[src/rtl/tron_pkg.sv]
// Shared types for the tron game: game-state codes, score width and the
// score_keeper round FSM encoding.
package tron_pkg;

    typedef enum logic [2:0] {
        GS_MENU         = 3'd0,
        GS_ROUND_PAUSED = 3'd1,
        GS_ROUND_START  = 3'd2,
        GS_BLUE_WINS    = 3'd3,
        GS_RED_WINS     = 3'd4
    } game_state_t;

    localparam int SCORE_W = 2;
    localparam logic [SCORE_W-1:0] SCORE_MAX = '1;

    typedef enum logic [2:0] {
        S_IDLE,
        S_PLAY,
        S_HOLD,
        S_FIRE,
        S_WAIT
    } score_state_t;

    // Saturating point increment; a score never wraps past SCORE_MAX.
    function automatic logic [SCORE_W-1:0] sat_inc(input logic [SCORE_W-1:0] s);
        return (s == SCORE_MAX) ? s : s + 1'b1;
    endfunction

endpackage

[src/rtl/score_keeper_hold_timer.sv]
// hold_timer: counts frame ticks while a post-crash hold is active and flags
// the tick that completes HOLD_FRAMES of them.
module hold_timer #(
    parameter int HOLD_FRAMES = 60
) (
    input  logic i_clk,
    input  logic i_rst,
    input  logic i_start,
    input  logic i_tick,
    output logic o_done
);
    localparam int CNT_W = $clog2(HOLD_FRAMES + 1);
    localparam logic [CNT_W-1:0] LAST = CNT_W'(HOLD_FRAMES - 1);

    logic [CNT_W-1:0] r_cnt;

    // Held at zero outside the hold, so a tick in the crash cycle is never counted.
    always_ff @(posedge i_clk) begin
        if (i_rst || i_start) begin
            r_cnt <= '0;
        end else if (i_tick) begin
            r_cnt <= r_cnt + 1'b1;
        end
    end

    assign o_done = i_tick && (r_cnt == LAST);

endmodule

[src/rtl/score_keeper.sv]
// score_keeper: round/match referee awarding points on bike crashes and issuing
// round-reset or match-winner pulses. Define SCORE_KEEPER_HOLD_EN for a frame-timed hold.
import tron_pkg::*;

module score_keeper #(
    parameter int WIN_SCORE   = 3,
    parameter int HOLD_FRAMES = 60
) (
    input  logic       Clk,
    input  logic       Reset,
    input  logic       Reset_Game,
    input  logic [2:0] Game_State,
    input  logic       frame_tick,
    input  logic       Blue_Crash,
    input  logic       Red_Crash,
    output logic [1:0] Score_B,
    output logic [1:0] Score_R,
    output logic       Round_Over,
    output logic       Reset_Round,
    output logic       Blue_W,
    output logic       Red_W
);
    localparam logic [SCORE_W-1:0] WIN = SCORE_W'(WIN_SCORE);

    score_state_t       r_state;
    logic [SCORE_W-1:0] r_score_b;
    logic [SCORE_W-1:0] r_score_r;
    logic               r_round_over;
    logic               r_reset_round;
    logic               r_blue_w;
    logic               r_red_w;

    logic w_rst;
    logic w_started;
    logic w_hold_done;

    assign w_rst     = Reset | Reset_Game;
    assign w_started = (game_state_t'(Game_State) == GS_ROUND_START);

`ifdef SCORE_KEEPER_HOLD_EN
    hold_timer #(
        .HOLD_FRAMES(HOLD_FRAMES)
    ) u_hold_timer (
        .i_clk  (Clk),
        .i_rst  (w_rst),
        .i_start(r_state != S_HOLD),
        .i_tick (frame_tick),
        .o_done (w_hold_done)
    );
`else
    logic w_unused_tick;
    assign w_unused_tick = frame_tick & (HOLD_FRAMES > 0);
    assign w_hold_done   = 1'b1;
`endif

    always_ff @(posedge Clk) begin
        if (w_rst) begin
            r_state       <= S_IDLE;
            r_score_b     <= '0;
            r_score_r     <= '0;
            r_round_over  <= 1'b0;
            r_reset_round <= 1'b0;
            r_blue_w      <= 1'b0;
            r_red_w       <= 1'b0;
        end else begin
            r_reset_round <= 1'b0;
            r_blue_w      <= 1'b0;
            r_red_w       <= 1'b0;
            case (r_state)
                S_IDLE: begin
                    if (game_state_t'(Game_State) == GS_MENU) begin
                        r_score_b <= '0;
                        r_score_r <= '0;
                    end
                    if (w_started) begin
                        r_state <= S_PLAY;
                    end
                end
                S_PLAY: begin
                    if (!w_started) begin
                        r_state <= S_IDLE;
                    end else if (Blue_Crash || Red_Crash) begin
                        // A simultaneous crash is a draw: enter the hold with no award.
                        if (Red_Crash && !Blue_Crash) begin
                            r_score_b <= sat_inc(r_score_b);
                        end
                        if (Blue_Crash && !Red_Crash) begin
                            r_score_r <= sat_inc(r_score_r);
                        end
                        r_round_over <= 1'b1;
                        r_state      <= S_HOLD;
                    end
                end
                S_HOLD: begin
                    if (!w_started) begin
                        r_round_over <= 1'b0;
                        r_state      <= S_IDLE;
                    end else if (w_hold_done) begin
                        r_round_over <= 1'b0;
                        r_state      <= S_FIRE;
                        if (r_score_b == WIN) begin
                            r_blue_w <= 1'b1;
                        end else if (r_score_r == WIN) begin
                            r_red_w <= 1'b1;
                        end else begin
                            r_reset_round <= 1'b1;
                        end
                    end
                end
                S_FIRE: begin
                    r_state <= S_WAIT;
                end
                S_WAIT: begin
                    // Stay parked until the round ends so held crash flags cannot score twice.
                    if (!w_started) begin
                        r_state <= S_IDLE;
                    end
                end
                default: begin
                    r_state <= S_IDLE;
                end
            endcase
        end
    end

    assign Score_B     = r_score_b;
    assign Score_R     = r_score_r;
    assign Round_Over  = r_round_over;
    assign Reset_Round = r_reset_round;
    assign Blue_W      = r_blue_w;
    assign Red_W       = r_red_w;

endmodule

[config.mk]
export PLATFORM = ihp-sg13g2
export DESIGN_NAME = score_keeper
export DESIGN_NICKNAME = d
export VERILOG_FILES = /design/src/rtl/tron_pkg.sv /design/src/rtl/score_keeper_hold_timer.sv /design/src/rtl/score_keeper.sv
export SDC_FILE = /design/constraint.sdc
export NUM_CORES = 1
export LEC_CHECK = 0
export BUFFER_PORTS_ARGS = -buffer_cell sg13g2_buf_2
export CORE_AREA = 20 20 83 86
export CTS_CLUSTER_DIAMETER = 30
export CTS_CLUSTER_SIZE = 7
export DETAILED_ROUTE_END_ITERATION = 8
export DIE_AREA = 0 0 103 106
export MAX_ROUTING_LAYER = Metal4
export PLACE_DENSITY = 0.47
export SYNTH_ARGS = -nofsm -noshare
export SYNTH_HDL_FRONTEND = slang
export SYNTH_HIERARCHICAL = 1
export SYNTH_SLANG_ARGS = --single-unit
export TNS_END_PERCENT = 30
[constraint.sdc]
create_clock -name Clk -period 1.25 [get_ports Clk]
set_input_delay 0.125 -clock Clk [delete_from_list [all_inputs] [get_ports Clk]]
set_output_delay 0.125 -clock Clk [all_outputs]
set_load 0.05 [all_outputs]
== Yosys cells after proc, flatten, opt, wreduce, memory -nomap -nowiden ==
Cells that the tools add are included.

* Add/sub/neg operators: 2
* Equal/unequal tests: 17
* Muxes and demuxes: 23
* Bitwise operators: 3
* Reductions and logical operators: 15

{| class="wikitable"
|+ Operators with widths
! operator !! count
|-
| 2-bit 2-to-1 mux || 10
|-
| 2-bit inequality test (second input constant) || 9
|-
| 3-bit one-hot mux with 5 select lines || 1
|-
| 3-bit 2-to-1 mux || 4
|-
| 6-bit AND reduction || 2
|-
| 3-bit by 2-bit == test with 1-bit output (second input constant) || 3
|-
| 2-bit one-hot mux with 2 select lines || 2
|-
| 3-bit logical NOT || 2
|-
| 3-bit AND reduction || 2
|-
| 1-bit 2-to-1 mux || 5
|-
| 2-bit by 1-bit adder with 2-bit output (second input constant) || 2
|-
| 2-bit == test (second input constant) || 2
|-
| 2-bit nonzero test || 2
|-
| 4-bit OR reduction || 1
|-
| 3-bit by 1-bit == test with 1-bit output (second input constant) || 1
|-
| 3-bit == test (second input constant) || 1
|-
| 3-bit inequality test (second input constant) || 1
|-
| 3-bit OR reduction || 1
|-
| 1-bit logical AND || 2
|-
| 1-bit logical NOT || 2
|-
| 1-bit NOT || 2
|-
| 1-bit one-hot mux with 2 select lines || 1
|-
| 1-bit logical OR || 1
|-
| 1-bit bitwise OR || 1
|}

* Flip-flop bits (word level): 11
* Input bits: 9
* Output and inout port bits: 8

== Logic depth before layout (Yosys ltp) ==
Gate-level depths: netlist of the first run.

* Depth after elaboration: 6
* Depth in mapped cells: 4
* Mapped depth without buffers: 4

== Worst setup path before layout of the first run ==
Ideal clock, no wire load.

* Path type: reg-to-reg
* Start: register r_state[1]
* End: register r_score_b[0] (netlist: Score_B[0])
* Arrival time: 684 ps
* Data required time: 1112 ps
* Slack: 427 ps
* Cell stages (with the launch flop): 5
* Clock period less this slack: 823 ps
* Cells stage by stage: dfrbpq_1 > or4_1 > a21oi_2 > nand2_1 > a221oi_1

* Word-level cells in the longest chain between the ends: 3
* Elaborated cells between the ends (all ways): 10
* Classes of those cells: 6 x eq/ne; 1 x mux; 3 x reduce/logical

{| class="wikitable"
|+ Ends and longest elaborated chain
! item !! RTL line !! RTL
|-
| from (decl) || score_keeper.sv:25 || <nowiki>score_state_t r_state;</nowiki>
|-
| from (signal assigned) || score_keeper.sv:58 || <nowiki>r_state <= S_IDLE;</nowiki>
|-
| from (signal assigned) || score_keeper.sv:76 || <nowiki>r_state <= S_PLAY;</nowiki>
|-
| from (signal assigned) || score_keeper.sv:81 || <nowiki>r_state <= S_IDLE;</nowiki>
|-
| 3-bit by 1-bit == test with 1-bit output or 3-bit logical NOT (tied branches) || score_keeper.sv:69 || <nowiki>case (r_state)</nowiki>
|-
| 2-bit inequality test (no line) or 2-bit nonzero test (tied branches) || -- ||
|-
| 6-bit AND reduction (no line) || -- ||
|-
| to (signal assigned) || score_keeper.sv:85 || <nowiki>r_score_b <= sat_inc(r_score_b);</nowiki>
|-
| to (decl) || score_keeper.sv:26 || <nowiki>logic [SCORE_W-1:0] r_score_b;</nowiki>
|}

Parallel ways exist; a longest one is shown, timed or not.
A chain may end at the register's enable or synchronous reset.

== Worst setup path in the final report of the first run ==
* Start: register r_state[1]
* End: register r_score_r[0] (netlist: Score_R[0])

* Word-level cells in the longest chain between the ends: 3
* Elaborated cells between the ends (all ways): 10
* Classes of those cells: 6 x eq/ne; 1 x mux; 3 x reduce/logical

{| class="wikitable"
|+ Ends and longest elaborated chain
! item !! RTL line !! RTL
|-
| 3-bit by 1-bit == test with 1-bit output or 3-bit logical NOT (tied branches) || score_keeper.sv:69 ||
|-
| 2-bit inequality test (no line) or 2-bit nonzero test (tied branches) || -- ||
|-
| 6-bit AND reduction (no line) || -- ||
|-
| to (signal assigned) || score_keeper.sv:88 || <nowiki>r_score_r <= sat_inc(r_score_r);</nowiki>
|-
| to (decl) || score_keeper.sv:27 || <nowiki>logic [SCORE_W-1:0] r_score_r;</nowiki>
|}

Parallel ways exist; a longest one is shown, timed or not.

==> summary.md, run 1 <==
| Metric | Value |
|---|---|
| Post-synth top area share | `0.5332` |
| CP Capture Type | `flip-flop` |
| Chip width | `103 um` |
| Setup violations, final | `0` |
| Final hold vios | `0` |
| Clk pwr share | `0.198` |
| Crit path setup slack, layout | `0.2934 ns` |
| WL per Instance | `20.54 um` |
| Overflow after GRT | `0` |
| Pins over their fanout limit | `0` |
| CTS sink cnt | `11` |
| DRC errors left | `0` |
| Unique masters post-synth | `19` |
| Setup TNS | `0 ns` |
| Die Height | `106 um` |
| Worst-Margin Slew | `0.1829 ns` |
| First-pass GRT wire length | `3146 um` |
| Area grow syn2layout | `23.88%` |
| Postcts setup bufs | `0` |
| Share of layout cells above drive strength 1 | `0.2065` |
| Hpwl dp | `1515 um` |
| Status | `complete, no violations` |
| Diodes inserted | `0` |
| Tapcell count | `0` |
| Pre-CTS setup slack | `0.3073 ns` |
| Sequential share of power | `0.755` |
| Cell with the most instances after synthesis | `dfrbpq_1` |
| Worst-skew pair later-pin latency | `0.17 ns` |
| Tot GR Track Use | `0.03844` |
| Num ports | `17` |
| FP Rows | `16` |
| Core footprint | `0.003774 mm2` |
| Synth top area cells | `dfrbpq_1, o21ai_1, nor2b_1` |
| Initial core utilization | `0.2678` |
| Top FF cell, synth | `dfrbpq_1` |
| Sequential area share after synthesis | `0.5332` |
| Power Dens Cells | `501.3 mW/mm2` |
| Slew HR | `0.9271` |
| Worst clock skew | `0.008235 ns` |
| Max Cap Viol | `0` |
| CTS resizes | `0` |
| Internal power | `534.8 uW` |
| DR WL Metal4 | `0 um` |
| Max H-tree Level | `1` |
| Sw Share | `0.1476` |
| Worst EP required | `1.29 ns` |
| Warnings, synthesis | `3` |
| Area of the multi-input gates | `440.9 um2` |
| Syn Std Cell Area | `0.001011 mm2` |
| DIE AREA | `0.01092 mm2` |
| Final WL | `1890 um` |
| Cell Chain, Critical Path | `or4_1, a21oi_2, nand2_1, a221oi_1` |
| Initial antenna violation count | `0` |
| Setup CP Type | `reg2reg` |
| Synth area leader | `dfrbpq_1` |
| Worst min path class | `in2reg` |
| DR pass1 iterations | `2` |
| RSZ-0062 raised after global routing | `false` |
| Fmax | `1.045 GHz` |
| Mean post-synth cell area | `16.04 um2` |
| Fill cells | `259` |
| TritonCTS Buffers | `3` |
| Crit path launch type | `flip-flop` |
| Count of pins over their slew limit | `0` |
| Largest net degree at the start of global routing | `8` |
| Synth Instances | `63` |
| Most frequent cells after synthesis | `dfrbpq_1, o21ai_1, nand2_1, nor2b_1, nor2_1` |
| VDD IR-drop max | `2.389 mV` |
| Area occupied by registers | `538.9 um2` |
| Vias in the first global route | `501` |
| Via density per instance | `5.326` |
| WL Metal3 | `798 um` |
| CTS tree | `built` |
| Slowest stage delay, CP | `0.27 ns` |
| Antenna Violating Nets Remaining | `0` |
| P_leak | `159.3 nW` |
| Tmin final | `0.9566 ns` |
| Clock root cell | `buf_2` |
| CP max FO | `7` |
| Buffers on Ports | `15` |
| Nets | `102` |
| Vias | `490` |
| CTS Buffer Depth | `2` |
| Power share of the combinational group | `0.047` |
| Gpl congestion | `0.6009` |
| Critical path arrival | `0.99 ns` |
| Metal2 wire length | `1091 um` |
| Fin crit share | `0.7653` |
| Net switching power | `92.65 uW` |
| Slowest cell on crit path | `or4_1` |
| Clk slew on worst S/H paths | `0.07 ns` |
| 1st-iter DRT viols | `14` |
| Number of hold buffers added after cts | `0` |
| Synthesized flop and latch total | `11` |
## worst paths after layout
| kind | startpoint | to | slack (ns) | depth (start not counted) |
|---|---|---|---|---|
| setup / recovery | r_state[1]$_SDFFE_PP0P_ | Score_R[0]$_SDFFE_PP0P_ | 0.29 | 4 |
| hold / removal | Game_State[1] | r_state[2]$_SDFFE_PP0P_ | 0.16 | 3 |
| setup reg to reg | r_state[1]$_SDFFE_PP0P_ | Score_R[0]$_SDFFE_PP0P_ | 0.29 | 4 |
| hold reg to reg | r_state[0]$_SDFFE_PP0P_ | r_state[0]$_SDFFE_PP0P_ | 0.35 | 1 |
## registers in the layout (all words and copies together) (netlist names)
signal,cells
Blue_W,1
Red_W,1
Reset_Round,1
Round_Over,1
Score_B,2
Score_R,2
r_state,3
## per-layer routing
layer,part of all wire,vias to the layer above,global-route usage
Metal2,0.58,215,0.07080
Metal4,0,0,0
Metal5,0,-,-
Metal3,0.42,0,0.04279
Metal1,-,275,-
## worst max-delay path: cells and delay by family (launching register included)
kind	cells	cell delay, ns
AOI/OAI and AO/OA	2	0.25
DFF	1	0.24
and+or+nand+nor	2	0.34
## layout by cell type, fill, tap and decap left out
cell,Yosys,routed
a21oi_1,2,2
a21oi_2,1,1
a221oi_1,3,3
and2_1,1,1
and4_1,1,1
buf_1,1,1
buf_2,0,18
dfrbpq_1,11,11
inv_1,3,4
nand2_1,6,6
nand2b_1,3,3
nand3_1,3,3
nand4_1,1,1
nor2_1,5,5
nor2b_1,6,6
nor3_1,2,2
o21ai_1,9,9
or2_1,3,3
or4_1,1,1
tiehi,1,11
## stage by stage
step / area [um2] / util / hold WS, ns / total power [mW] / cells
4_1_cts: 1252 / 0.3317 / 0.1535 / 0.6318 / 92
6_report: 1252 / 0.3317 / 0.1589 / 0.6276 / 92
5_1_grt: 1252 / 0.3317 / 0.1495 / 0.6499 / 92
3_5_place_dp: 1219 / 0.3231 / 0.3283 / 0.5119 / 88
2_1_floorplan: 1083 / - / 0.2326 / 0.4994 / 73
3_3_place_gp: 1219 / 0.3231 / 0.3272 / 0.5119 / 88
## kinds of logic after synthesis
logic type / synth area share
DFF: 0.5332
buffers and inverters: 0.02334
AOI/OAI and AO/OA: 0.1562
other: 0.007181
and+or+nand+nor: 0.2801
## power groups by stage
| stage | Clock, mW | Sequential, mW | Combinational [mW] |
|---|---|---|---|
| 2_1_floorplan | 0 | 0.484 | 0.0157 |
| 3_3_place_gp | 0 | 0.483 | 0.0289 |
| 3_5_place_dp | 0 | 0.483 | 0.0289 |
| 4_1_cts | 0.129 | 0.473 | 0.0292 |
| 5_1_grt | 0.144 | 0.472 | 0.0336 |
| 6_report | 0.124 | 0.474 | 0.0297 |
## final cells by class
type                    count  share of cell area
clock buffers               3             0.02174
clock inverters             1            0.004348
inverters                   3             0.01304
multi-input cells          47              0.3522
flip-flops and latches     11              0.4304
tie cells                  11             0.06377
repair buffers             16              0.1145
Power figures use the tool's default switching activity.
==> run 2, diff against run 1 <==
--- a/config.mk
+++ b/config.mk
@@ -5,6 +5,7 @@
 export SDC_FILE = /design/constraint.sdc
 export NUM_CORES = 1
 export LEC_CHECK = 0
+export ABC_AREA = 1
 export BUFFER_PORTS_ARGS = -buffer_cell sg13g2_buf_2
 export CORE_AREA = 20 20 83 86
 export CTS_CLUSTER_DIAMETER = 30
@@ -12,7 +13,7 @@
 export DETAILED_ROUTE_END_ITERATION = 8
 export DIE_AREA = 0 0 103 106
 export MAX_ROUTING_LAYER = Metal4
-export PLACE_DENSITY = 0.47
+export PLACE_DENSITY = 0.49
 export SYNTH_ARGS = -nofsm -noshare
 export SYNTH_HDL_FRONTEND = slang
 export SYNTH_HIERARCHICAL = 1
==> constraint.sdc (replaced) <==
create_clock -name Clk -period 0.9 [get_ports Clk]
set_input_delay 0.09 -clock Clk [delete_from_list [all_inputs] [get_ports Clk]]
set_output_delay 0.09 -clock Clk [all_outputs]
set_load 0.05 [all_outputs]
==> run 2 against run 1 <==
Global-route usage grew 0.20 points. Wire length grew 6.0%. Cell count grew 29%. Sequential power grew 39%. Register-to-register slack lost 0.27 ns. Clock power grew 42%. Via count grew 14%. Combinational power grew 110%. Area after synthesis grew 9.0%. Largest power group unchanged.
==> summary.md, run 2 <==
| Metric | Value |
|---|---|
| Xor/xnor share of the synthesized area | `0 (unchanged)` |
| Via density per instance | `4.697 (was 5.326)` |
| Placed Area | `0.001370 mm2 (was 0.001219 mm2)` |
| RSZ-0062 raised after global routing | `true (was false)` |
| Commonest cells after routing, fill and taps aside | `buf_2, nand2_1, tiehi (was buf_2, dfrbpq_1, tiehi)` |
| Largest register by flop count | `r_state (unchanged)` |
| Final WL | `2003 um (was 1890 um)` |
| Final core occ | `0.3865 (was 0.3317)` |
| TritonCTS Buffers | `3 (unchanged)` |
| Worst r2r dst | `Score_B[1]$_SDFFE_PP0P_ (was Score_R[0]$_SDFFE_PP0P_)` |
| Unique masters post-synth | `16 (was 19)` |
| Post-synthesis compound-gate area fraction | `0.04119 (was 0.1562)` |
| Clk slew on worst S/H paths | `0.07 ns (about the same)` |
| Worst EP required | `0.94 ns (was 1.29 ns)` |
| Diodes inserted | `0 (unchanged)` |
| Synth top area cells | `dfrbpq_1, nand2_1, nor3_1 (was dfrbpq_1, o21ai_1, nor2b_1)` |
| Chip width | `103 um (unchanged)` |
| 1st-iter DRT viols | `30 (was 14)` |
| Gpl congestion | `0.5911 (was 0.6009)` |
| Worst min path class | `in2reg (unchanged)` |
| Cell with the most instances after synthesis | `nand2_1 (was dfrbpq_1)` |
| Max reg flops | `3 (unchanged)` |
| Simple-gate portion of the synthesized area | `0.4135 (was 0.2801)` |
| Count of pins over their slew limit | `0 (unchanged)` |
| Share of layout cells above drive strength 1 | `0.2773 (was 0.2065)` |
| Fmax | `1.138 GHz (was 1.045 GHz)` |
| Setup violations, final | `0 (unchanged)` |
| Most frequent cells after synthesis | `nand2_1, dfrbpq_1, nor2_1 (was dfrbpq_1, o21ai_1, nand2_1, nor2b_1, nor2_1)` |
| CP max FO | `6 (was 7)` |
| Crit path launch type | `flip-flop (unchanged)` |
| Overflow after GRT | `0 (unchanged)` |
| Synthesized flop and latch total | `11 (unchanged)` |
| Core footprint | `0.003774 mm2 (unchanged)` |
| Worst r2r src | `r_state[2]$_SDFFE_PP0P_ (was r_state[1]$_SDFFE_PP0P_)` |
| Num ports | `17 (unchanged)` |
| CTS Buffer Depth | `2 (unchanged)` |
| WHS Path Cells | `4 (was 3)` |
| Final Cell Area | `0.001459 mm2 (was 0.001252 mm2)` |
| Pins over their fanout limit | `0 (unchanged)` |
| Power Dens Cells | `615.4 mW/mm2 (was 501.3 mW/mm2)` |
| Area of the multi-input gates | `520.7 um2 (was 440.9 um2)` |
| FP Rows | `16 (unchanged)` |
| Syn Std Cell Area | `0.001101 mm2 (was 0.001011 mm2)` |
| First-pass GRT wire length | `3355 um (was 3146 um)` |
| Pre-CTS setup slack | `-0.01403 ns (was 0.3073 ns)` |
| Hold-critical path endpoint | `r_state[0]$_SDFFE_PP0P_ (was r_state[2]$_SDFFE_PP0P_)` |
| Vias | `559 (was 490)` |
| Fin crit share | `0.9760 (was 0.7653)` |
| Max H-tree Level | `1 (unchanged)` |
| CTS tree | `built (unchanged)` |
| Tmin final | `0.8784 ns (was 0.9566 ns)` |
| DRC errors left | `0 (unchanged)` |
| Worst-Margin Slew | `0.2255 ns (was 0.1829 ns)` |
| Area grow syn2layout | `32.45% (was 23.88%)` |
| Setup CP Type | `reg2reg (unchanged)` |
| DR pass1 iterations | `4 (was 2)` |
| P_leak | `145.7 nW (was 159.3 nW)` |
| Die Height | `106 um (unchanged)` |
| Synth Instances | `78 (was 63)` |
| Synth area leader | `dfrbpq_1 (unchanged)` |
| CP Capture Type | `flip-flop (unchanged)` |
| Area occupied by registers | `544.3 um2 (was 538.9 um2)` |
| Top FF cell, synth | `dfrbpq_1 (unchanged)` |
| Mean post-synth cell area | `14.12 um2 (was 16.04 um2)` |
| Slew HR | `0.9101 (was 0.9271)` |
| Tapcell count | `0 (unchanged)` |
| Critical path arrival | `0.92 ns (was 0.99 ns)` |
| Largest family of logic cells by synthesized area | `simple AND/OR/NAND/NOR gates (unchanged)` |
| Max Cap Viol | `0 (unchanged)` |
| Crit path setup slack, layout | `0.02157 ns (was 0.2934 ns)` |
| Worst-skew pair later-pin latency | `0.17 ns (about the same)` |
| Nets | `129 (was 102)` |
| Post-synth top area share | `0.4893 (was 0.5332)` |
| Reg2reg setup slack | `0.02 ns (was 0.29 ns)` |
| Hold Startpoint | `Reset_Game (was Game_State[1])` |
| Hpwl dp | `1631 um (was 1515 um)` |
| Multiplexer share of the synthesized area | `0 (unchanged)` |
| VDD IR-drop max | `2.822 mV (was 2.389 mV)` |
| Commonest non-fill, non-tap cell in the layout | `buf_2 (unchanged)` |
| Buffers on Ports | `15 (unchanged)` |
| Antenna Violating Nets Remaining | `0 (unchanged)` |
| Worst clock skew | `0.008116 ns (was 0.008235 ns)` |
| Tot GR Track Use | `0.04047 (was 0.03844)` |
| Sequential area share after synthesis | `0.4893 (was 0.5332)` |
| Clock root cell | `buf_2 (unchanged)` |
| Setup TNS | `0 ns (unchanged)` |
| DIE AREA | `0.01092 mm2 (unchanged)` |
| Vias in the first global route | `607 (was 501)` |
| Status | `complete, no violations (unchanged)` |
| Initial antenna violation count | `0 (unchanged)` |
| Reg2Reg Depth | `6 (was 4)` |
| Final hold vios | `0 (unchanged)` |
| CTS sink cnt | `11 (unchanged)` |
| Warnings, synthesis | `3 (unchanged)` |
| WL per Instance | `16.83 um (was 20.54 um)` |
| Largest net degree at the start of global routing | `7 (was 8)` |
| Fill cells | `264 (was 259)` |
| Initial core utilization | `0.2918 (was 0.2678)` |
-- run 2: worst max path at each step --
stage | start | endpoint | slack, ns | depth (start not counted)
2_1_floorplan | Score_B[0]$_SDFFE_PP0P_ | Score_B[0]$_SDFFE_PP0P_ | 0.03 | 6
3_3_place_gp | r_state[2]$_SDFFE_PP0P_ | Score_B[0]$_SDFFE_PP0P_ | -0.01 | 5
3_5_place_dp | r_state[2]$_SDFFE_PP0P_ | Score_B[1]$_SDFFE_PP0P_ | -0.01 | 5
4_1_cts | r_state[0]$_SDFFE_PP0P_ | Score_R[0]$_SDFFE_PP0P_ | 0.006 | 8
5_1_grt | r_state[2]$_SDFFE_PP0P_ | Score_B[1]$_SDFFE_PP0P_ | -0.07 | 6
6_report | r_state[2]$_SDFFE_PP0P_ | Score_B[1]$_SDFFE_PP0P_ | 0.02 | 6
-- run 2: power by group --
part / internal, mW / switching [mW]
clock network: 0.0701 / 0.106
registers: 0.659 / 0.00181
logic: 0.0251 / 0.0357
total: 0.754 / 0.143
-- run 2: layout make-up --
cell class,instances,share of cell area
Clock inverter,1,0.003731
Inverter,9,0.03731
Timing Repair Buffer,27,0.1555
Tie cell,11,0.05473
Multi-Input combinational cell,57,0.3570
Sequential cell,11,0.3731
Clock buffer,3,0.01866
-- run 2: logic make-up after synthesis --
logic type | count (synthesis)
compound gates | 5
buf+inv | 9
flops | 11
other cells | 1
simple gates | 52
-- run 2: critical path: stages, from the launching register on --
cell and delay (ns):
dfrbpq_2 0.23, nor3_2 0.11, buf_2 0.10, nand2_2 0.07, nand2_2 0.08, nand3_1 0.08, a21oi_1 0.08
-- run 2: timing repair --
item                                    in CTS  in global routing
gates cloned                                 0                  0
endpoints found under the setup margin       9                 11
setup buffers                                2                  2
pin swaps                                    1                  3
hold buffers                                 0                  0
gates resized for setup                      3                  4
-- run 2: metrics by stage --
| step | power, mW | cells | hold slack (ns) |
|---|---|---|---|
| after global routing | 0.9317 | 119 | 0.1860 |
| after detailed placement | 0.7306 | 111 | 0.2968 |
| after CTS | 0.9052 | 117 | 0.1628 |
| final | 0.8978 | 119 | 0.1656 |
| after global placement | 0.7303 | 111 | 0.2961 |
| after floorplan | 0.7071 | 88 | 0.2462 |
-- run 2: routing by layer --
layer | GRT usage | up-vias | wire [um] | part of all wire
Metal1 | - | 330 | - | -
Metal2 | 0.07448 | 225 | 1135 | 0.57
Metal3 | 0.04510 | 4 | 850 | 0.42
Metal4 | 0 | 0 | 16 | 0.0080
Metal5 | - | - | 0 | 0
==> run 3, diff against run 2 <==
--- a/config.mk
+++ b/config.mk
@@ -13,7 +13,6 @@
 export DETAILED_ROUTE_END_ITERATION = 8
 export DIE_AREA = 0 0 103 106
 export MAX_ROUTING_LAYER = Metal4
-export PLACE_DENSITY = 0.49
 export SYNTH_ARGS = -nofsm -noshare
 export SYNTH_HDL_FRONTEND = slang
 export SYNTH_HIERARCHICAL = 1
==> run 3 against run 2 <==
Sequential cell count is the same. Wire length is 5.7% lower. Non-clock buffer count is 5 lower. Setup slack worse by 0.021 ns. First-iteration DRC count rose by 20%. Register-to-register slack worse by 0.02 ns. Sequential power hardly changed. Total power is 1.4% lower. Global-route usage fell by 0.32 points. Cell count shrank 4.2%. Sequential share of layout area increased by 0.85 points. Hold slack better by 0.0097 ns. Critical endpoint is now r_state[0]$_SDFFE_PP0P_.
==> summary.md, run 3 (synthesized netlist as in run 2, its figures left out) <==
| Metric | Value |
|---|---|
| Status | `complete, no violations (unchanged)` |
| Critical path arrival | `0.94 ns (was 0.92 ns)` |
| Clock root cell | `buf_2 (unchanged)` |
| Metal4 Usage GRT | `0 (unchanged)` |
| Setup violations, final | `0 (unchanged)` |
| Num ports | `17 (unchanged)` |
| Initial antenna violation count | `0 (unchanged)` |
| Vias | `527 (was 559)` |
| Crit path from | `r_state[0]$_SDFFE_PP0P_ (was r_state[2]$_SDFFE_PP0P_)` |
| Final hold vios | `0 (unchanged)` |
| Pre-CTS setup slack | `-0.00001482 ns (was -0.01403 ns)` |
| Final Cell Area | `0.001426 mm2 (was 0.001459 mm2)` |
| Overflow after GRT | `0 (unchanged)` |
| Gpl congestion | `0.6081 (was 0.5911)` |
| Fill cells | `250 (was 264)` |
| Worst min path class | `in2reg (unchanged)` |
| Worst r2r dst | `r_state[0]$_SDFFE_PP0P_ (was Score_B[1]$_SDFFE_PP0P_)` |
| VDD IR-drop max | `1.898 mV (was 2.822 mV)` |
| Share of layout cells above drive strength 1 | `0.2807 (was 0.2773)` |
| Metal2 GRT Util | `0.06391 (was 0.07448)` |
| Crit path setup slack, layout | `0.0001231 ns (was 0.02157 ns)` |
| Reg2reg setup slack | `0.0001 ns (was 0.02 ns)` |
| Reg2Reg Depth | `7 (was 6)` |
| Final WL | `1888 um (was 2003 um)` |
| Pins over their fanout limit | `0 (unchanged)` |
| Chip width | `103 um (unchanged)` |
| Commonest cells after routing, fill and taps aside | `buf_2, nand2_1, tiehi (unchanged)` |
| Setup CP Type | `reg2reg (unchanged)` |
| Internal power | `754.0 uW (was 754.3 uW)` |
| Sequential share of power | `0.748 (was 0.736)` |
| Tmin final | `0.8999 ns (was 0.8784 ns)` |
| CP Capture Type | `flip-flop (unchanged)` |
| Largest register by flop count | `r_state (unchanged)` |
| Worst-skew pair later-pin latency | `0.16 ns (was 0.17 ns)` |
| Total power | `885.3 uW (was 897.8 uW)` |
| Hpwl dp | `1517 um (was 1631 um)` |
| Metal3 Usage GRT | `0.04477 (was 0.04510)` |
| Worst r2r src | `r_state[0]$_SDFFE_PP0P_ (was r_state[2]$_SDFFE_PP0P_)` |
| Die Height | `106 um (unchanged)` |
| Fin crit share | `0.9999 (was 0.9760)` |
| Vias in the first global route | `542 (was 607)` |
| Commonest non-fill, non-tap cell in the layout | `buf_2 (unchanged)` |
| Diodes inserted | `0 (unchanged)` |
| Max reg flops | `3 (unchanged)` |
| Max Cap Viol | `0 (unchanged)` |
| Sw Share | `0.1482 (was 0.1597)` |
| Buffers on Ports | `15 (unchanged)` |
| FP Rows | `16 (unchanged)` |
| Power share of the combinational group | `0.066 (was 0.068)` |
| Nets | `124 (was 129)` |
| Worst EP required | `0.94 ns (about the same)` |
| Area occupied by registers | `544.3 um2 (unchanged)` |
| Power Dens Cells | `620.8 mW/mm2 (was 615.4 mW/mm2)` |
| Tapcell count | `0 (unchanged)` |
| Net switching power | `131.2 uW (was 143.4 uW)` |
| Crit path to | `r_state[0]$_SDFFE_PP0P_ (was Score_B[1]$_SDFFE_PP0P_)` |
| Hold Worst Slack | `0.1753 ns (was 0.1656 ns)` |
| CTS Buffer Depth | `2 (unchanged)` |
| First-pass GRT wire length | `3110 um (was 3355 um)` |
| Number of hold buffers added after cts | `0 (unchanged)` |
| Antenna Violating Nets Remaining | `0 (unchanged)` |
| Largest net degree at the start of global routing | `7 (unchanged)` |
| Core footprint | `0.003774 mm2 (unchanged)` |
| Slew HR | `0.9067 (was 0.9101)` |
| WL per Instance | `16.56 um (was 16.83 um)` |
| Count of pins over their slew limit | `0 (unchanged)` |
| Initial core utilization | `0.2918 (unchanged)` |
| Fmax | `1.111 GHz (was 1.138 GHz)` |
| DRC errors left | `0 (unchanged)` |
| CTS tree | `built (unchanged)` |
| Placed Area | `0.001346 mm2 (was 0.001370 mm2)` |
| P_leak | `148.9 nW (was 145.7 nW)` |
| Clk slew on worst S/H paths | `0.06 ns (was 0.07 ns)` |
| CP max FO | `6 (unchanged)` |
| CTS sink cnt | `11 (unchanged)` |
| Crit path launch type | `flip-flop (unchanged)` |
| Max H-tree Level | `1 (unchanged)` |
| Clk pwr share | `0.186 (was 0.196)` |
| Via density per instance | `4.623 (was 4.697)` |
| DIE AREA | `0.01092 mm2 (unchanged)` |
| Area of the multi-input gates | `528.0 um2 (was 520.7 um2)` |
| RSZ-0062 raised after global routing | `true (unchanged)` |
| 1st-iter DRT viols | `36 (was 30)` |
| Tot GR Track Use | `0.03722 (was 0.04047)` |
| DR pass1 iterations | `2 (was 4)` |
| Area grow syn2layout | `29.49% (was 32.45%)` |
| Worst clock skew | `0.003020 ns (was 0.008116 ns)` |
| Busiest layer in global routing | `Metal2 (unchanged)` |
| TritonCTS Buffers | `3 (unchanged)` |
| Worst-Margin Slew | `0.2341 ns (was 0.2255 ns)` |
[run 3: changes by cell type in the layout (fill, tap and decap cells not counted), sizes merged]
cell,change
buf,-5
[run 3: power by group through the flow]
stage	registers [mW]	logic, mW	clock network, mW
after floorplan	0.676	0.0315	0
after global placement	0.673	0.0540	0
after detailed placement	0.674	0.0548	0
after CTS	0.661	0.0551	0.180
after global routing	0.659	0.0668	0.203
final	0.662	0.0584	0.165
[run 3: how the worst min path moves through the flow]
stage                             from                       to  depth (start not counted)
2_1_floorplan               Reset_Game  r_state[0]$_SDFFE_PP0P_                          3
3_3_place_gp   Score_B[1]$_SDFFE_PP0P_  Score_B[1]$_SDFFE_PP0P_                          2
3_5_place_dp   Score_B[1]$_SDFFE_PP0P_  Score_B[1]$_SDFFE_PP0P_                          2
4_1_cts                     Reset_Game  r_state[0]$_SDFFE_PP0P_                          4
5_1_grt                          Reset  r_state[0]$_SDFFE_PP0P_                          4
6_report                    Reset_Game  r_state[0]$_SDFFE_PP0P_                          4
[run 3: stage by stage]
| stage | TNS [ns] | util | instances |
|---|---|---|---|
| after detailed placement | -0.00001482 | 0.3567 | 108 |
| after global routing | -0.5226 | 0.3779 | 114 |
| after CTS | -0.02419 | 0.3659 | 112 |
| final | 0 | 0.3779 | 114 |
| after global placement | 0 | 0.3567 | 108 |
| after floorplan | 0 | - | 88 |
[run 3: metal layers]
layer   part of all wire  wire length [um]  vias to the layer above
Metal3              0.47               878                        4
Metal1                 -                 -                      321
Metal2              0.52               981                      202
Metal4             0.015                28                        0
Metal5                 0                 0                        -
[run 3: critical path: stages, from the launching register on]
cell and delay [ns]:
dfrbpq_2 0.22, inv_4 0.03, nor3_2 0.18, nand2_1 0.11
nand2_2 0.07, nand2_2 0.05, nand2_1 0.04, nor2b_1 0.09
[run 3: area by class of cell]
cell class	count	share of cell area
clock buffers	3	0.01908
clock inverters	1	0.003817
inverters	9	0.03817
multi-input cells	57	0.3702
flip-flops and latches	11	0.3817
tie cells	11	0.05598
repair buffers	22	0.1310
[run 3: what timing repair did]
item                       in CTS  in global routing
pin swaps                       0                  4
gates cloned                    0                  0
setup buffers                   0                  2
resized for setup               1                  7
setup endpoints to repair       5                 11
